`src/rtl/conv_row_scheduler.sv`:
```
// conv_row_scheduler: row sequencer for a 3x3 convolution engine.
// Reads source rows once each from BRAM into a 3-row window (replicating the
// first row at the top edge and the last row at the bottom edge), starts one
// MAC pass per output row, and writes each result row to destination BRAM.
//
// Ports:
//   clk, reset        clock, synchronous active-high reset
//   run               level frame-start request (ignored while busy)
//   kernel/kernel_q   nine signed 8-bit coefficients / copy latched at start
//   src_en, src_addr  source-row BRAM read (1-cycle read latency)
//   win_shift/pad/dup window shift controls
//   mac_start/done    datapath handshake
//   dst_we, dst_addr  destination-row BRAM write
//   busy, done, err   status; err is the WAIT timeout flag
//
// Optional feature: define CONV_TIMEOUT_EN to abort a frame after 255 WAIT
// cycles without mac_done (err sticky until reset or next accepted run).
module conv_row_scheduler #(
  parameter int unsigned ROWS   = 128,
  parameter int unsigned ADDR_W = 7,
  localparam int unsigned KW    = 72
) (
  input  logic              clk,
  input  logic              reset,
  input  logic              run,
  input  logic [KW-1:0]     kernel,
  output logic [KW-1:0]     kernel_q,
  output logic              src_en,
  output logic [ADDR_W-1:0] src_addr,
  output logic              win_shift,
  output logic              win_pad,
  output logic              win_dup,
  output logic              mac_start,
  input  logic              mac_done,
  output logic              dst_we,
  output logic [ADDR_W-1:0] dst_addr,
  output logic              busy,
  output logic              done,
  output logic              err
);

  localparam logic [ADDR_W-1:0] LAST_ROW = ADDR_W'(ROWS - 1);

  typedef enum logic [2:0] {
    S_IDLE, S_RD, S_SH, S_MAC, S_WAIT, S_WR, S_DUP, S_DONE
  } state_e;

  state_e              state_q, state_d;
  logic [ADDR_W-1:0]   rd_row_q, rd_row_d;
  logic [ADDR_W-1:0]   out_row_q, out_row_d;
  logic                priming_q, priming_d;
  logic [KW-1:0]       kernel_d;

  logic                src_en_q, src_en_d;
  logic [ADDR_W-1:0]   src_addr_q, src_addr_d;
  logic                win_shift_q, win_shift_d;
  logic                win_pad_q, win_pad_d;
  logic                win_dup_q, win_dup_d;
  logic                mac_start_q, mac_start_d;
  logic                dst_we_q, dst_we_d;
  logic [ADDR_W-1:0]   dst_addr_q, dst_addr_d;
  logic                busy_q, busy_d;
  logic                done_q, done_d;

`ifdef CONV_TIMEOUT_EN
  localparam int unsigned TMO_W = 8;
  // Value seen on the 255th consecutive WAIT cycle.
  localparam logic [TMO_W-1:0] TMO_LAST = TMO_W'(254);
  logic [TMO_W-1:0]    tmo_q, tmo_d;
  logic                err_q, err_d;
`endif

  // Next-state, bookkeeping and registered-output decode.
  always_comb begin
    state_d   = state_q;
    rd_row_d  = rd_row_q;
    out_row_d = out_row_q;
    priming_d = priming_q;
    kernel_d  = kernel_q;
`ifdef CONV_TIMEOUT_EN
    tmo_d     = tmo_q;
    err_d     = err_q;
`endif

    unique case (state_q)
      S_IDLE: begin
        if (run) begin
          state_d   = S_RD;
          rd_row_d  = '0;
          out_row_d = '0;
          priming_d = 1'b1;
          kernel_d  = kernel;
`ifdef CONV_TIMEOUT_EN
          err_d     = 1'b0;
`endif
        end
      end
      S_RD:  state_d = S_SH;
      S_SH: begin
        // Priming loads row 0 (padded) and then row 1 before the first MAC.
        if (priming_q) begin
          priming_d = 1'b0;
          rd_row_d  = ADDR_W'(1);
          state_d   = S_RD;
        end else begin
          state_d = S_MAC;
        end
      end
      S_MAC: begin
        state_d = S_WAIT;
`ifdef CONV_TIMEOUT_EN
        tmo_d   = '0;
`endif
      end
      S_WAIT: begin
        if (mac_done) begin
          state_d = S_WR;
        end
`ifdef CONV_TIMEOUT_EN
        else if (tmo_q == TMO_LAST) begin
          err_d   = 1'b1;
          state_d = S_IDLE;
        end else begin
          tmo_d = tmo_q + TMO_W'(1);
        end
`endif
      end
      S_WR: begin
        if (out_row_q == LAST_ROW) begin
          state_d = S_DONE;
        end else begin
          out_row_d = out_row_q + ADDR_W'(1);
          // Last output row has no row below it: replicate instead of reading.
          if (out_row_d == LAST_ROW) begin
            state_d = S_DUP;
          end else begin
            rd_row_d = out_row_q + ADDR_W'(2);
            state_d  = S_RD;
          end
        end
      end
      S_DUP:  state_d = S_MAC;
      S_DONE: if (!run) state_d = S_IDLE;
      default: state_d = S_IDLE;
    endcase

    src_en_d    = (state_d == S_RD);
    src_addr_d  = (state_d == S_RD) ? rd_row_d : '0;
    win_shift_d = (state_d == S_SH) || (state_d == S_DUP);
    win_pad_d   = (state_d == S_SH) && priming_d;
    win_dup_d   = (state_d == S_DUP);
    mac_start_d = (state_d == S_MAC);
    dst_we_d    = (state_d == S_WR);
    dst_addr_d  = (state_d == S_WR) ? out_row_d : '0;
    busy_d      = (state_d != S_IDLE) && (state_d != S_DONE);
    done_d      = (state_d == S_DONE);
  end

  // State, bookkeeping and output registers.
  always_ff @(posedge clk) begin
    if (reset) begin
      state_q     <= S_IDLE;
      rd_row_q    <= '0;
      out_row_q   <= '0;
      priming_q   <= 1'b0;
      kernel_q    <= '0;
      src_en_q    <= 1'b0;
      src_addr_q  <= '0;
      win_shift_q <= 1'b0;
      win_pad_q   <= 1'b0;
      win_dup_q   <= 1'b0;
      mac_start_q <= 1'b0;
      dst_we_q    <= 1'b0;
      dst_addr_q  <= '0;
      busy_q      <= 1'b0;
      done_q      <= 1'b0;
`ifdef CONV_TIMEOUT_EN
      tmo_q       <= '0;
      err_q       <= 1'b0;
`endif
    end else begin
      state_q     <= state_d;
      rd_row_q    <= rd_row_d;
      out_row_q   <= out_row_d;
      priming_q   <= priming_d;
      kernel_q    <= kernel_d;
      src_en_q    <= src_en_d;
      src_addr_q  <= src_addr_d;
      win_shift_q <= win_shift_d;
      win_pad_q   <= win_pad_d;
      win_dup_q   <= win_dup_d;
      mac_start_q <= mac_start_d;
      dst_we_q    <= dst_we_d;
      dst_addr_q  <= dst_addr_d;
      busy_q      <= busy_d;
      done_q      <= done_d;
`ifdef CONV_TIMEOUT_EN
      tmo_q       <= tmo_d;
      err_q       <= err_d;
`endif
    end
  end

  assign src_en    = src_en_q;
  assign src_addr  = src_addr_q;
  assign win_shift = win_shift_q;
  assign win_pad   = win_pad_q;
  assign win_dup   = win_dup_q;
  assign mac_start = mac_start_q;
  assign dst_we    = dst_we_q;
  assign dst_addr  = dst_addr_q;
  assign busy      = busy_q;
  assign done      = done_q;
`ifdef CONV_TIMEOUT_EN
  assign err       = err_q;
`else
  assign err       = 1'b0;
`endif

endmodule

```
`config.mk`:
```
export PLATFORM = ihp-sg13g2
export DESIGN_NAME = conv_row_scheduler
export DESIGN_NICKNAME = d
export VERILOG_FILES = /design/src/rtl/conv_row_scheduler.sv
export SDC_FILE = /design/constraint.sdc
export NUM_CORES = 1
export LEC_CHECK = 0
export BUFFER_PORTS_ARGS = -buffer_cell sg13g2_buf_2
export CORE_ASPECT_RATIO = 1.5
export CORE_UTILIZATION = 50
export DETAILED_ROUTE_END_ITERATION = 6
export MAX_ROUTING_LAYER = Metal4
export PLACE_DENSITY = 0.86
export SYNTH_ARGS = -nofsm -noshare
export SYNTH_HDL_FRONTEND = slang
export SYNTH_SLANG_ARGS = --single-unit
```
`constraint.sdc`:
```
create_clock -name clk -period 1.5 [get_ports clk]
set_clock_uncertainty 0.1 [all_clocks]
set_input_delay 0 -clock clk [delete_from_list [all_inputs] [get_ports clk]]
set_output_delay 0 -clock clk [all_outputs]
set_load 0.02 [all_outputs]
```
`ihp-sg13g2_excerpts/config.mk`:
```
# Excerpt of ihp-sg13g2/config.mk
# A value set with ?= is a default, which the design's own settings replace.
export DONT_USE_CELLS += \
sg13g2_lgcp_1 \
sg13g2_sighold \
sg13g2_slgcp_1 \
sg13g2_dfrbp_2
export IO_PLACER_V ?= Metal2
export IO_PLACER_H ?= Metal3
export CORE_MARGIN ?= 17.5
export PLACE_DENSITY ?= 0.65
export MIN_ROUTING_LAYER    ?= Metal2
export MAX_ROUTING_LAYER    ?= Metal5
```
`ihp-sg13g2_excerpts/tech.lef`:
```
# Excerpt of ihp-sg13g2/lef/sg13g2_tech.lef
LAYER Metal1
  TYPE ROUTING ;
  DIRECTION HORIZONTAL ;
  PITCH 0.42 ;
  WIDTH 0.16 ;
END Metal1
LAYER Metal2
  TYPE ROUTING ;
  DIRECTION VERTICAL ;
  PITCH 0.48 ;
  WIDTH 0.20 ;
END Metal2
LAYER Metal3
  TYPE ROUTING ;
  DIRECTION HORIZONTAL ;
  PITCH 0.42 ;
  WIDTH 0.20 ;
END Metal3
LAYER Metal4
  TYPE ROUTING ;
  DIRECTION VERTICAL ;
  PITCH 0.48 ;
  WIDTH 0.20 ;
END Metal4
LAYER Metal5
  TYPE ROUTING ;
  DIRECTION HORIZONTAL ;
  PITCH 0.42 ;
  WIDTH 0.20 ;
END Metal5
# Excerpt of ihp-sg13g2/lef/sg13g2_stdcell.lef
SITE CoreSite
  CLASS CORE ;
  SIZE 0.48 BY 3.78 ;
END CoreSite
```
`ihp-sg13g2_excerpts/setRC.tcl`:
```
# Excerpt of ihp-sg13g2/setRC.tcl
# Resistance in kohm and capacitance in pF, per um of wire. Final timing uses extracted values instead.
set_layer_rc -layer Metal2 -resistance 2.53519E-03 -capacitance 1.69121E-04
set_layer_rc -layer Metal3 -resistance 1.54329E-03 -capacitance 1.82832E-04
set_layer_rc -layer Metal4 -resistance 6.31424E-04 -capacitance 1.66454E-04
set_layer_rc -layer Metal5 -resistance 6.84051E-04 -capacitance 8.57431E-05
set_wire_rc -signal -resistance 2.07259E-03 -capacitance 1.73072E-04
set_wire_rc -clock -resistance 2.48603E-03 -capacitance 1.44812E-04
```
`ihp-sg13g2_excerpts/cells.lib`:
```
/* Excerpt of the cell library that the flow read, with its values unchanged. Cells: for some kinds
   of gate, the type with the most instances after synthesis of run 1. Some cells of the worst setup
   path after synthesis of run 1 are included. Some of that path's arcs have their delay table, in
   full. Where several tables fit an arc's edges, the slowest sets its delay; tables that set no
   delay on this path are left out. The other tables are samples, cut to their first index points.
   Other cells, attributes and tables are omitted. */
/* ihp-sg13g2/lib/sg13g2_stdcell_typ_1p20V_25C.lib */
library (sg13g2_stdcell_typ_1p20V_25C) {
  delay_model : table_lookup;
  capacitive_load_unit (1,pf);
  leakage_power_unit : "1pW";
  time_unit : "1ns";
  voltage_unit : "1V";
  nom_temperature : 25;
  nom_voltage : 1.2;
  operating_conditions (sg13g2_stdcell_typ_1p20V_25C) {
    process : 1;
    temperature : 25;
    voltage : 1.2;
  }
  power_lut_template (POWER_7x7ds1) {
    variable_1 : input_transition_time;
    variable_2 : total_output_net_capacitance;
  }
  lu_table_template (TIMING_DELAY_7x7ds1) {
    variable_1 : input_net_transition;
    variable_2 : total_output_net_capacitance;
  }
  power_lut_template (passive_POWER_7x1ds1) {
    variable_1 : input_transition_time;
  }
  cell (sg13g2_a21oi_1) {
    area : 9.072;
    cell_leakage_power : 114.477;
    pin (Y) {
      direction : "output";
      function : "!((A1*A2)+B1)";
      max_capacitance : 0.3;
    }
    pin (A1) {
      direction : "input";
      capacitance : 0.00301392;
    }
    pin (A2) {
      direction : "input";
      capacitance : 0.00304949;
    }
    pin (B1) {
      direction : "input";
      capacitance : 0.00287829;
    }
  }
  cell (sg13g2_a221oi_1) {
    area : 14.5152;
    pin (Y) {
      direction : "output";
      function : "!((A1*A2)+(B1*B2)+C1)";
      max_capacitance : 0.3;
      timing () {
        related_pin : "B1";
        timing_sense : negative_unate;
        timing_type : combinational;
        when : "(A1 * !A2 * B2 * !C1)";
        cell_rise (TIMING_DELAY_7x7ds1) {
          index_1 ("0.0186, 0.0966, 0.174, 0.3294, 0.6408, 1.263, 2.5074");
          index_2 ("0.001, 0.0234, 0.039, 0.0648, 0.108, 0.18, 0.3");
          values ( \
            "0.0954356, 0.296232, 0.433787, 0.660945, 1.04095, 1.67418, 2.72955", \
            "0.122105, 0.32595, 0.464102, 0.691878, 1.0722, 1.70558, 2.76193", \
            "0.141586, 0.351917, 0.490416, 0.718543, 1.0994, 1.73289, 2.78956", \
            "0.169938, 0.40228, 0.54362, 0.772564, 1.15366, 1.78748, 2.84372", \
            "0.207464, 0.48954, 0.64349, 0.881386, 1.26593, 1.90095, 2.95675", \
            "0.254606, 0.618826, 0.801697, 1.06937, 1.4767, 2.12261, 3.17955", \
            "0.323366, 0.80188, 1.03714, 1.36095, 1.83484, 2.5348, 3.6255" \
          );
        }
      }
    }
    pin (A1) {
      direction : "input";
      capacitance : 0.00296655;
    }
    pin (A2) {
      direction : "input";
      capacitance : 0.00300247;
    }
    pin (B1) {
      direction : "input";
      capacitance : 0.00292453;
    }
    pin (B2) {
      direction : "input";
      capacitance : 0.00302059;
    }
    pin (C1) {
      direction : "input";
      capacitance : 0.0028559;
    }
  }
  cell (sg13g2_and4_1) {
    area : 14.5152;
    pin (X) {
      direction : "output";
      function : "(A*B*C*D)";
      max_capacitance : 0.3;
      timing () {
        related_pin : "C";
        timing_sense : positive_unate;
        timing_type : combinational;
        cell_rise (TIMING_DELAY_7x7ds1) {
          index_1 ("0.0186, 0.0966, 0.174, 0.3294, 0.6408, 1.263, 2.5074");
          index_2 ("0.001, 0.0234, 0.039, 0.0648, 0.108, 0.18, 0.3");
          values ( \
            "0.135677, 0.218892, 0.264012, 0.336482, 0.456441, 0.65585, 0.988265", \
            "0.163985, 0.247489, 0.292928, 0.36531, 0.48539, 0.684994, 1.01794", \
            "0.185561, 0.270213, 0.315775, 0.388469, 0.508559, 0.708161, 1.04128", \
            "0.219531, 0.307341, 0.353256, 0.42628, 0.546785, 0.74646, 1.07889", \
            "0.270197, 0.363509, 0.410133, 0.483019, 0.603446, 0.803371, 1.13614", \
            "0.337828, 0.445484, 0.495133, 0.56716, 0.688023, 0.887675, 1.21953", \
            "0.431613, 0.562597, 0.6174, 0.694354, 0.817206, 1.01706, 1.35046" \
          );
        }
      }
    }
    pin (A) {
      direction : "input";
      capacitance : 0.00236977;
    }
    pin (B) {
      direction : "input";
      capacitance : 0.00249579;
    }
    pin (C) {
      direction : "input";
      capacitance : 0.00249119;
    }
    pin (D) {
      direction : "input";
      capacitance : 0.00249915;
    }
  }
  cell (sg13g2_buf_1) {
    area : 7.2576;
    cell_leakage_power : 110.317;
    pin (X) {
      direction : "output";
      function : "A";
      max_capacitance : 0.3;
    }
    pin (A) {
      direction : "input";
      capacitance : 0.00226339;
    }
  }
  cell (sg13g2_dfrbpq_1) {
    area : 48.9888;
    cell_leakage_power : 510.516;
    pin (Q) {
      direction : "output";
      function : "IQ";
      max_capacitance : 0.3;
    }
    pin (CLK) {
      direction : "input";
      capacitance : 0.00276968;
      internal_power () {
        rise_power (passive_POWER_7x1ds1) {
          index_1 ("0.0186, 0.0966");
          values ( \
            "0.0110468, 0.0106605" \
          );
        }
      }
    }
    pin (D) {
      direction : "input";
      capacitance : 0.00141962;
    }
    pin (RESET_B) {
      direction : "input";
      capacitance : 0.00508666;
    }
    ff (IQ,IQN) {
      clear : "RESET_B'";
      clocked_on : "CLK";
      next_state : "D";
    }
  }
  cell (sg13g2_nand2_1) {
    area : 7.2576;
    cell_leakage_power : 81.2456;
    pin (Y) {
      direction : "output";
      function : "!(A*B)";
      max_capacitance : 0.3;
      internal_power () {
        related_pin : "B";
        rise_power (POWER_7x7ds1) {
          index_1 ("0.0186, 0.0966, 0.174");
          index_2 ("0.001, 0.0234, 0.039");
          values ( \
            "0.00191815, 0.00206323, 0.00203896", \
            "0.00176814, 0.00192937, 0.00193448", \
            "0.00188254, 0.00186873, 0.00190522" \
          );
        }
      }
    }
    pin (A) {
      direction : "input";
      capacitance : 0.00288593;
    }
    pin (B) {
      direction : "input";
      capacitance : 0.00297812;
    }
  }
  cell (sg13g2_nand3_1) {
    area : 9.072;
    pin (Y) {
      direction : "output";
      function : "!(A*B*C)";
      max_capacitance : 0.3;
      timing () {
        related_pin : "B";
        timing_sense : negative_unate;
        timing_type : combinational;
        cell_fall (TIMING_DELAY_7x7ds1) {
          index_1 ("0.0186, 0.0966, 0.174, 0.3294, 0.6408, 1.263, 2.5074");
          index_2 ("0.001, 0.0234, 0.039, 0.0648, 0.108, 0.18, 0.3");
          values ( \
            "0.0533148, 0.188643, 0.281644, 0.435409, 0.692412, 1.12095, 1.83511", \
            "0.0793009, 0.223065, 0.316535, 0.470481, 0.727995, 1.15692, 1.87092", \
            "0.0964369, 0.254611, 0.349713, 0.504202, 0.761771, 1.19054, 1.9057", \
            "0.119542, 0.308527, 0.411013, 0.569884, 0.82877, 1.25777, 1.97299", \
            "0.151558, 0.395689, 0.514605, 0.689952, 0.960926, 1.39386, 2.10871", \
            "0.19783, 0.52577, 0.675432, 0.886294, 1.19177, 1.65365, 2.38264", \
            "0.268195, 0.709684, 0.911292, 1.18024, 1.55747, 2.09096, 2.88425" \
          );
        }
      }
    }
    pin (A) {
      direction : "input";
      capacitance : 0.00287977;
    }
    pin (B) {
      direction : "input";
      capacitance : 0.00300949;
    }
    pin (C) {
      direction : "input";
      capacitance : 0.00297917;
    }
  }
  cell (sg13g2_nor2_1) {
    area : 7.2576;
    cell_leakage_power : 82.9235;
    pin (Y) {
      direction : "output";
      function : "!(A+B)";
      max_capacitance : 0.3;
    }
    pin (A) {
      direction : "input";
      capacitance : 0.00304068;
    }
    pin (B) {
      direction : "input";
      capacitance : 0.00291906;
    }
  }
}
```
Use of the excerpt's cells after synthesis of run 1

Cells by type:

| cell                          | count | area (sq um) |
|---|---|---|
| nand2_1                       | 151   | 1095.9 |
| dfrbpq_1                      | 105   | 5143.8 |
| a21oi_1                       | 82    | 743.9 |
| buf_1                         | 26    | 188.7 |
| nor2_1                        | 26    | 188.7 |
| nand3_1                       | 8     | 72.6 |
| a221oi_1                      | 3     | 43.5 |
| and4_1                        | 2     | 29.0 |
| types not in the excerpt (21) | 70    | 685.7 |
| total                         | 473   | 8191.9 |

Cell delays on the worst setup path before layout of run 1

OpenSTA, ideal clock, no wires.

Kind: register to register
Launch clock arrival: 0.0000 ns

Arcs:

| cell     | pins     | edge in and out | input slew (ns) | load (pF) | cell delay (ns) | output arrival (ns) |
|---|---|---|---|---|---|---|
| dfrbpq_1 | CLK -> Q | rise -> rise    | 0.0000          | 0.0239    | 0.2139          | 0.2139 |
| and4_1   | B -> X   | rise -> rise    | 0.1052          | 0.0087    | 0.1884          | 0.4024 |
| buf_8    | A -> X   | rise -> rise    | 0.0613          | 0.0204    | 0.0842          | 0.4866 |
| nand3_1  | B -> Y   | rise -> fall    | 0.0257          | 0.0029    | 0.0674          | 0.5540 |
| a221oi_1 | B1 -> Y  | fall -> rise    | 0.0586          | 0.0186    | 0.2686          | 0.8225 |
| and4_1   | C -> X   | rise -> rise    | 0.2982          | 0.0030    | 0.2204          | 1.0429 |
| nor3_1   | C -> Y   | rise -> fall    | 0.0430          | 0.0014    | 0.0323          | 1.0752 |

Arrival time: 1.0752 ns
Data required time: 1.2746 ns
Setup slack: 0.1993 ns

==> summary.txt, run 1 <==
worst hold stages -> 4
CP max FO -> 6
Tightest Pin Transition -> 0.257 ns
Yosys warnings -> 1
Yosys top cell area share -> 62.8%
post-detail-place hpwl -> 14.7 mm
minimum clock period -> 1.44 ns
Hold Vio Cnt, Final -> 0
largest family of logic cells by synthesized area -> simple AND/OR/NAND/NOR gates
worst vdd ir -> 8.44 mV
Initial DRT Pass Iterations -> 5
worst setup path class -> flip-flop to flip-flop
most common cell after layout, fill and taps aside -> buf_2
FMAX -> 694 MHz
most frequent cells in the layout -> buf_2, nand2_1, tiehi, dfrbpq_1, a21oi_1
FF-to-FF End -> kernel_q[13]
Vias -> 4,631
initial core utilization -> 50.7%
GPL Wtd Cong -> 0.714
Max-slew headroom -> 89.7%
vias per cell -> 5.35
Hold Crit Class -> input pin to flip-flop
Metal3 routed WL -> 7.13 mm
vias in the first global route -> 4,449
Clock Tree Buf Depth -> 2
final net count -> 937
Die Y -> 192 um
hold endpoint -> kernel_q[23]
worst r2r src -> state_q[2]
diode count -> 0
row count -> 41
Synth Register Bits -> 105
Die ar. -> 0.0268 sq mm
die width -> 140 um
r2r setup slk -> 0.06 ns
area grow syn2layout -> 55.0%
WL/cell -> 24.9 um
Cells after Synth -> 473
period utilization -> 96.1%
register area share after synthesis -> 62.8%
CTS Buf Count -> 17
CTS tree -> done
worst path arrival time -> 1.52 ns
run status -> complete, but fails checks
Setup TNS Final -> 0 ns
Metal4 Routed Length -> 1.47 mm
largest net degree at the start of global routing -> 17
GRT Resource Usage Total -> 15.4%
synthesized area -> 0.00819 sq mm
power density over the cells -> 604 mW/mm^2
max cap viols -> 0
Skew-Pair Late Insertion Delay -> 0.30 ns
wire length on Metal2 -> 12.9 mm
Compound-Gate Fraction of Synth Area -> 10.8%
failing checks -> max-fanout violations
CP startpoint kind -> flip-flop
ranking of synthesized cells by area -> dfrbpq_1, nand2_1, a21oi_1
XOR/XNOR Fraction of Synth Area -> 0.709%
# IOs -> 171
port buffer count -> 169
area of the core -> 0.0161 sq mm
first-pass GRT wire length -> 32.5 mm
# clock sinks -> 105
Hold Startpoint -> kernel[23]
leakage -> 322 nW
final setup violating endpoints -> 0
total grt overflow -> 0
Placed Cells -> 759
syn_area_per_cell -> 17.3 sq um
Cell Count, Final, Fillers Out -> 866
nature of the critical path endpoint -> flip-flop
post-detailed-route count of antenna-violating nets -> 0
Synth area leader -> dfrbpq_1
post-synthesis mux area share -> 0%
initial antenna violation count -> 0
Final Max Slew Viols -> 0
post-synthesis simple-gate area fraction -> 21.6%
H-Tree Level Count -> 4
Register-to-Register Path Depth -> 7
post-synth cell types -> 29
Setup WS post-layout -> 0.0582 ns
root buf cell -> buf_8
DR iter-0 viols -> 297
Clock transition at path regs -> 0.03 ns
Residual DRC -> 0
top routing layer used -> Metal4
drt total wl -> 21.5 mm
# Taps -> 0
max-fanout violation count -> 1
pre-CTS setup slack -> 0.158 ns
Crit path required time -> 1.58 ns
share of layout cells above drive strength 1 -> 23.1%
==> Yosys cell counts <==
cell type  instances
a21o_1             1
a21oi_1           82
a221oi_1           3
a22oi_1            3
and2_1             3
and3_1             2
and4_1             2
buf_1             26
buf_2              8
buf_8              1
dfrbpq_1         105
inv_1              7
nand2_1          151
nand2b_1           6
nand3_1            8
nand3b_1           2
nand4_1            2
nor2_1            26
nor2b_1            6
nor3_1             7
nor3_2             1
nor4_1             2
o21ai_1            6
or2_1              6
or4_1              1
tiehi              1
tielo              1
xnor2_1            1
xor2_1             3
==> sequential cells by signal, indices dropped and copies added, names as in the netlist <==
name / count
out_row_q: 7
src_addr: 7
mac_start: 1
src_en: 1
busy: 1
win_shift: 1
kernel_q: 72
dst_we: 1
win_pad: 1
win_dup: 1
done: 1
priming_q: 1
state_q: 3
dst_addr: 7
==> layout make-up <==
cell class              count  area [sq um]
fillers                   642          3450
inverters                   7          38.1
clock inverters             7          38.1
clock buffers              17           749
repair buffers            300          3230
flip-flops and latches    105          5150
multi-input cells         324          2720
tie cells                 106           769
==> layer usage <==
metal | track usage (%) | up-vias
Metal3 | 12.7 | 207
Metal5 | - | -
Metal1 | - | 2317
Metal4 | 0.909 | 0
Metal2 | 33.6 | 2107
==> critical path, stage by stage (launching register included) <==
cell           delay [ns]
dfrbpq_2             0.21
or2_1                0.13
nor3_2               0.13
buf_8                0.11
buf_2                0.10
nand2_2              0.07
a21oi_2              0.09
dlygate4sd3_1        0.39
==> repair_timing <==
| action | CTS | global route |
|---|---|---|
| setup buffers | 0 | 5 |
| endpoints found under the hold margin | 91 | 0 |
| hold buffers | 78 | 0 |
| endpoints found under the setup margin | 0 | 3 |
| gates resized for setup | 0 | 7 |
==> kinds of logic (layout without fill, tap and decap cells) <==
kind of cell | after synthesis | in the layout
AOI/OAI and AO/OA | 95 | 95
xor gates and xnor gates | 4 | 4
buffers and inverters | 42 | 331
DFF | 105 | 105
other | 2 | 106
and+or+nand+nor | 225 | 225
==> where the power goes <==
group	internal (mW)	switching [mW]	total [mW]
logic	0.469	0.612	1.08
registers	4.09	0.0815	4.17
clock network	1.61	0.803	2.41
total	6.17	1.50	7.66
==> through the flow <==
| step | power (mW) | area, sq um | utilization [%] | hold WS (ns) |
|---|---|---|---|---|
| floorplan | 4.69 | 8950 | - | 0.00576 |
| global placement | 5.06 | 10600 | 65.5 | 0.0693 |
| detailed placement | 5.09 | 10600 | 65.5 | 0.0744 |
| CTS | 7.64 | 12600 | 78.3 | 0.135 |
| global route | 7.92 | 12700 | 78.7 | 0.140 |
| finish | 7.66 | 12700 | 78.7 | 0.155 |
==> how the worst max path moves through the flow <==
stage	from	endpoint	slack, ns	depth (start not counted)
5_1_grt	state_q[2]	kernel_q[13]	-0.009	7
4_1_cts	state_q[2]	kernel_q[12]	0.02	6
3_3_place_gp	out_row_q[1]	mac_start	0.23	6
6_report	state_q[2]	kernel_q[13]	0.06	7
3_5_place_dp	out_row_q[1]	mac_start	0.16	6
2_1_floorplan	out_row_q[1]	busy	0.20	6
No activity file was read; power rests on OpenSTA's default activity.
==> run 2, diff against run 1 <==
--- a/config.mk
+++ b/config.mk
@@ -6,8 +6,10 @@
 export NUM_CORES = 1
 export LEC_CHECK = 0
 export BUFFER_PORTS_ARGS = -buffer_cell sg13g2_buf_2
+export CELL_PAD_IN_SITES_DETAIL_PLACEMENT = 1
+export CELL_PAD_IN_SITES_GLOBAL_PLACEMENT = 2
 export CORE_ASPECT_RATIO = 1.5
-export CORE_UTILIZATION = 50
+export CORE_UTILIZATION = 32
 export DETAILED_ROUTE_END_ITERATION = 6
 export MAX_ROUTING_LAYER = Metal4
 export PLACE_DENSITY = 0.86
==> run 2 against run 1 <==
  * The run still ends with max-fanout violations unresolved
  * Fmax is 4.8% higher
  * Sequential share of layout area is 0.16 points higher
  * Non-clock buffer count fell by 4
  * Critical path depth shrank 1
  * Wire length grew 3.4%
  * Clock power is 2% higher
  * Total power rose by 0.29%
  * Register-to-register slack improved by 0.07 ns
  * Via count fell by 5.7%
  * Worst setup slack better by 0.066 ns
  * Global-route usage is 4.4 points lower
  * Highest routed layer unchanged
==> summary.txt, run 2 (synthesis results as in run 1) <==
CTS tree -> done
Tot Pwr -> 7.69 mW (+0.29%)
initial antenna violation count -> 0 (unchanged)
Setup WS post-layout -> 0.124 ns (+0.0660 ns)
# IOs -> 171 (unchanged)
root buf cell -> buf_8
final net count -> 933 (-0.43%)
CP Depth -> 6 (-1)
most frequent cells in the layout -> buf_2, nand2_1, dfrbpq_1, tiehi, a21oi_1
nature of the critical path endpoint -> flip-flop
Largest register FFs -> 72 (unchanged)
Final Max Slew Viols -> 0 (unchanged)
max cap viols -> 0 (unchanged)
Hold Startpoint -> kernel[60]
Initial DRT Pass Iterations -> 4 (-1)
CP startpoint kind -> flip-flop
final setup violating endpoints -> 0 (unchanged)
fin area -> 0.0126 sq mm (-0.47%)
failing checks -> max-fanout violations
CP max FO -> 8 (+2)
fill cell instance count of the final layout -> 1,735 (+170%)
diode count -> 0 (unchanged)
# Taps -> 0 (unchanged)
Crit path required time -> 1.58 ns (about the same)
first-pass GRT wire length -> 34.3 mm (+5.5%)
WL/cell -> 25.8 um (+3.8%)
DR iter-0 viols -> 171 (-42%)
row count -> 51 (+24%)
FF-to-FF End -> mac_start
area of the core -> 0.0251 sq mm (+55%)
Tightest Pin Transition -> 0.253 ns (-0.00448 ns)
Critical Path Max Stage Delay -> 0.27 ns (-0.12 ns)
CTS Buf Count -> 17 (unchanged)
Hold Crit Class -> input pin to flip-flop
CP top delay family -> simple AND/OR/NAND/NOR gates
worst path arrival time -> 1.46 ns (-0.06 ns)
vias per cell -> 5.06 (-5.3%)
Worst path slowest cell -> and4_1
worst setup path class -> flip-flop to flip-flop
crit-path cells -> and4_1 > nand3_1 > a221oi_1 > buf_1 > nand2b_1 > nor2_1
Vias -> 4,366 (-5.7%)
CP startpoint -> out_row_q[1]
run status -> complete, but fails checks
most common cell after layout, fill and taps aside -> buf_2
minimum clock period -> 1.38 ns (-0.0660 ns)
r2r setup slk -> 0.12 ns (+0.07 ns)
Clock Tree Buf Depth -> 2 (unchanged)
RSZ-0062 raised after global routing -> no
# clock sinks -> 105 (unchanged)
die width -> 166 um (+19%)
Final Core Density -> 50.4% (-28 points)
power density over the cells -> 608 mW/mm^2 (+0.77%)
share of layout cells above drive strength 1 -> 22.5% (-0.59 points)
total grt overflow -> 0 (unchanged)
vias in the first global route -> 4,804 (+8.0%)
pre-CTS setup slack -> 0.152 ns (-0.00581 ns)
leakage -> 778 nW (+140%)
quantity of gates resized following cts -> 0 (unchanged)
worst setup path endpoint -> mac_start
Die Y -> 231 um (+20%)
area of placed instances -> 0.0106 sq mm (+0.43%)
H-Tree Level Count -> 4 (unchanged)
worst r2r src -> out_row_q[1]
crit path buf inv count -> 1 (-2)
Residual DRC -> 0 (unchanged)
post-detail-place hpwl -> 16.6 mm (+12%)
Setup TNS Final -> 0 ns (unchanged)
port buffer count -> 169 (unchanged)
period utilization -> 91.7% (-4.4 points)
Skew-Pair Late Insertion Delay -> 0.30 ns (about the same)
GPL Wtd Cong -> 0.696 (-2.5%)
Biggest register -> kernel_q
Max-slew headroom -> 89.9% (+0.18 points)
Register-to-Register Path Depth -> 6 (-1)
drt total wl -> 22.3 mm (+3.4%)
FMAX -> 727 MHz (+4.8%)
largest net degree at the start of global routing -> 17 (unchanged)
Hold Vio Cnt, Final -> 0 (unchanged)
Clock transition at path regs -> 0.03 ns (about the same)
area grow syn2layout -> 54.3%
Die ar. -> 0.0383 sq mm (+43%)
worst vdd ir -> 18.8 mV (+120%)
post-detailed-route count of antenna-violating nets -> 0 (unchanged)
max-fanout violation count -> 1 (unchanged)
initial core utilization -> 32.7% (-18 points)
GRT Resource Usage Total -> 11.1% (-4.4 points)
-- run 2: changes by cell type in the layout (fill, tap and decap cells not counted), sizes merged --
| cell | delta |
|---|---|
| dlygate4sd3 | -3 |
| buf | -1 |
-- run 2: area by class of cell --
cell class	instances	area (sq um)	area share [%]
Clock buffer	17	749	5.93
Clock inverter	7	38.1	0.302
Inverter	7	38.1	0.302
Multi-Input combinational cell	324	2710	21.5
Sequential cell	105	5140	40.7
Tie cell	106	769	6.09
Timing Repair Buffer	296	3190	25.2
-- run 2: stage by stage --
step,std cells,hold WS [ns]
after detailed placement,763,0.0723
after global routing,862,0.128
after CTS,862,0.128
after floorplan,577,0.00576
after global placement,763,0.0714
final,862,0.151
-- run 2: report_power, final --
part	total, mW	internal [mW]	switching [mW]
Combinational	1.07	0.461	0.605
Sequential	4.17	4.09	0.0802
Clock	2.45	1.61	0.842
-- run 2: tightest hold or removal path: stages --
cell           delay, ns
dlygate4sd3_1       0.36
buf_2               0.07
nand2_1             0.03
a21oi_1             0.05
-- run 2: worst min path at each step --
stage,endpoint,cells after the start
floorplan,kernel_q[0],2
global route,kernel_q[6],4
CTS,kernel_q[68],4
detailed placement,kernel_q[68],3
global placement,kernel_q[32],3
finish,kernel_q[60],4
-- run 2: timing repair --
action	in CTS	in global routing
endpoints found under the setup margin	0	0
endpoints found under the hold margin	83	0
hold buffers	75	0
setup buffers	0	0
-- run 2: per-layer routing --
metal / GRT usage, % / vias up / wire, um / share of wire (%)
Metal5: - / - / 0 / 0
Metal4: 0.142 / 0 / 310 / 1.4
Metal3: 10.9 / 53 / 8780 / 39
Metal2: 22.2 / 2014 / 13200 / 59
Metal1: - / 2299 / - / -
==> run 3, diff against run 2 <==
--- a/config.mk
+++ b/config.mk
@@ -12,7 +12,7 @@
 export CORE_UTILIZATION = 32
 export DETAILED_ROUTE_END_ITERATION = 6
 export MAX_ROUTING_LAYER = Metal4
-export PLACE_DENSITY = 0.86
+export PLACE_DENSITY = 0.93
 export SYNTH_ARGS = -nofsm -noshare
 export SYNTH_HDL_FRONTEND = slang
 export SYNTH_SLANG_ARGS = --single-unit
==> run 3 against run 2 <==
  * The flow still finishes with violations (max-fanout violations)
  * Die area stayed put
  * First-iteration DRC count is 26% higher
  * Non-clock buffer count is 1 higher
  * Wire length is 2.2% higher
  * Sequential cell count stayed put
  * Via count is 0.89% higher
  * Sequential power hardly changed
  * Register-to-register slack worse by 0.02 ns
  * Count of clock-buffer cells in the layout stayed put
  * Cell area is 0.11% higher
  * Critical path depth is 1 lower
  * Cell count is 0.12% higher
  * Critical path type unchanged
  * Largest power group unchanged
  * Highest routed layer unchanged
==> summary.txt, run 3 (synthesis results as in run 1) <==
register area -> 0.00514 sq mm (unchanged)
final net count -> 934 (+0.11%)
H-Tree Level Count -> 4 (unchanged)
root buf cell -> buf_8
# IOs -> 171 (unchanged)
Biggest register -> kernel_q
Hold Crit Class -> input pin to flip-flop
Cell Count, Final, Fillers Out -> 863 (+0.12%)
row count -> 51 (unchanged)
initial antenna violation count -> 0 (unchanged)
Metal3 routed WL -> 8.79 mm (+0.18%)
area grow syn2layout -> 54.4%
Die ar. -> 0.0383 sq mm (unchanged)
vias in the first global route -> 4,691 (-2.4%)
worst path arrival time -> 1.48 ns (+0.02 ns)
leakage -> 783 nW (+0.61%)
crit-path cells -> and4_1 > a21oi_1 > or4_1 > nor3_1 > nor2b_1
post-detailed-route count of antenna-violating nets -> 0 (unchanged)
Tightest Pin Transition -> 0.224 ns (-0.0285 ns)
multi-input logic area -> 0.00271 sq mm (+0.13%)
Residual DRC -> 0 (unchanged)
hold endpoint -> kernel_q[70]
port buffer count -> 169 (unchanged)
worst r2r src -> out_row_q[1]
max cap viols -> 0 (unchanged)
first-pass GRT wire length -> 35.4 mm (+3.0%)
Register-to-Register Path Depth -> 5 (-1)
Skew-Pair Late Insertion Delay -> 0.31 ns (about the same)
drt total wl -> 22.8 mm (+2.2%)
Hold Startpoint -> kernel[70]
Vias -> 4,405 (+0.89%)
Metal4 Routed Length -> 508 um (+64%)
vias per cell -> 5.10 (+0.78%)
final setup violating endpoints -> 0 (unchanged)
failing checks -> max-fanout violations
Initial DRT Pass Iterations -> 4 (unchanged)
total grt overflow -> 0 (unchanged)
post-detail-place hpwl -> 16.5 mm (-0.39%)
Placed Cells -> 762 (-0.13%)
power density over the cells -> 607 mW/mm^2 (-0.15%)
die width -> 166 um (unchanged)
Hold Worst Slack -> 0.143 ns (-0.00850 ns)
Crit path required time -> 1.58 ns (about the same)
GPL Wtd Cong -> 0.707 (+1.6%)
nature of the critical path endpoint -> flip-flop
most frequent cells in the layout -> buf_2, nand2_1, dfrbpq_1, tiehi, a21oi_1
diode count -> 0 (unchanged)
most common cell after layout, fill and taps aside -> buf_2
DR iter-0 viols -> 216 (+26%)
max-fanout violation count -> 1 (unchanged)
Hold Vio Cnt, Final -> 0 (unchanged)
Critical Path Max Stage Delay -> 0.28 ns (about the same)
Final Max Slew Viols -> 0 (unchanged)
period utilization -> 93.1% (+1.4 points)
Worst path slowest cell -> and4_1
Clock transition at path regs -> 0.03 ns (about the same)
Max-slew headroom -> 91.1% (+1.1 points)
worst vdd ir -> 17.5 mV (-6.5%)
RSZ-0062 raised after global routing -> no
fill cell instance count of the final layout -> 1,711 (-1.4%)
Largest register FFs -> 72 (unchanged)
Tot Pwr -> 7.68 mW (about the same)
FMAX -> 716 MHz (-1.5%)
Setup TNS Final -> 0 ns (unchanged)
initial core utilization -> 32.7% (unchanged)
worst hold stages -> 4 (unchanged)
share of layout cells above drive strength 1 -> 22.9% (+0.44 points)
CP max FO -> 8 (unchanged)
largest net degree at the start of global routing -> 17 (unchanged)
wire length on Metal2 -> 13.4 mm (+2.1%)
Final Core Density -> 50.5% (+0.058 points)
CTS Buf Count -> 17 (unchanged)
# Taps -> 0 (unchanged)
# clock sinks -> 105 (unchanged)
FF-to-FF End -> done
GRT Resource Usage Total -> 11.3% (+0.28 points)
CP startpoint kind -> flip-flop
run status -> complete, but fails checks
CTS tree -> done
area of the core -> 0.0251 sq mm (unchanged)
Clock Tree Buf Depth -> 2 (unchanged)
r2r setup slk -> 0.10 ns (-0.02 ns)
WL/cell -> 26.4 um (+2.1%)
Die Y -> 231 um (unchanged)
minimum clock period -> 1.40 ns (+0.0205 ns)
worst setup path class -> flip-flop to flip-flop
-- run 3: cell count changes in the layout (fill, tap and decap cells not counted), sizes merged --
cell / delta
dlygate4sd3: +1
-- run 3: worst max path at each step --
stage                 start           end
2_1_floorplan  out_row_q[1]          busy
3_3_place_gp   out_row_q[4]     mac_start
3_5_place_dp   out_row_q[1]     win_shift
4_1_cts        out_row_q[1]     win_shift
5_1_grt          state_q[2]  kernel_q[59]
6_report       out_row_q[1]          done
-- run 3: timing repair --
action | CTS | global route
setup buffers | 0 | 1
resized for setup | 0 | 2
setup endpoints to repair | 0 | 14
hold buffers | 76 | 0
hold endpoints to repair | 86 | 0
-- run 3: cell type report --
| class | count | area share (%) |
|---|---|---|
| flip-flops and latches | 105 | 40.7 |
| repair buffers | 297 | 25.3 |
| multi-input cells | 324 | 21.5 |
| tie cells | 106 | 6.08 |
| clock buffers | 17 | 5.92 |
| clock inverters | 7 | 0.301 |
| inverters | 7 | 0.301 |
-- run 3: per-layer routing --
metal	vias to the layer above	share of wire [%]	GRT usage [%]
Metal4	0	2.2	0.0472
Metal5	-	0	-
Metal3	71	39	10.9
Metal1	2308	-	-
Metal2	2026	59	23.2
-- run 3: power breakdown --
part / internal [mW] / switching [mW]
registers: 4.09 / 0.0840
clock network: 1.61 / 0.836
logic: 0.460 / 0.606
-- run 3: worst max-delay path: cells and delay by family, from the launching register on --
family / cells / cell delay, ns
AND/OR/NAND/NOR: 4 / 0.82
AO/OA/AOI/OAI: 1 / 0.10
flip-flops: 1 / 0.25
-- run 3: through the flow --
stage | worst slack (ns) | cell area (sq um)
4_1_cts | 0.0852 | 12600
6_report | 0.104 | 12700
5_1_grt | 0.00216 | 12700
3_5_place_dp | 0.102 | 10600
2_1_floorplan | 0.199 | 8950
3_3_place_gp | 0.209 | 10600
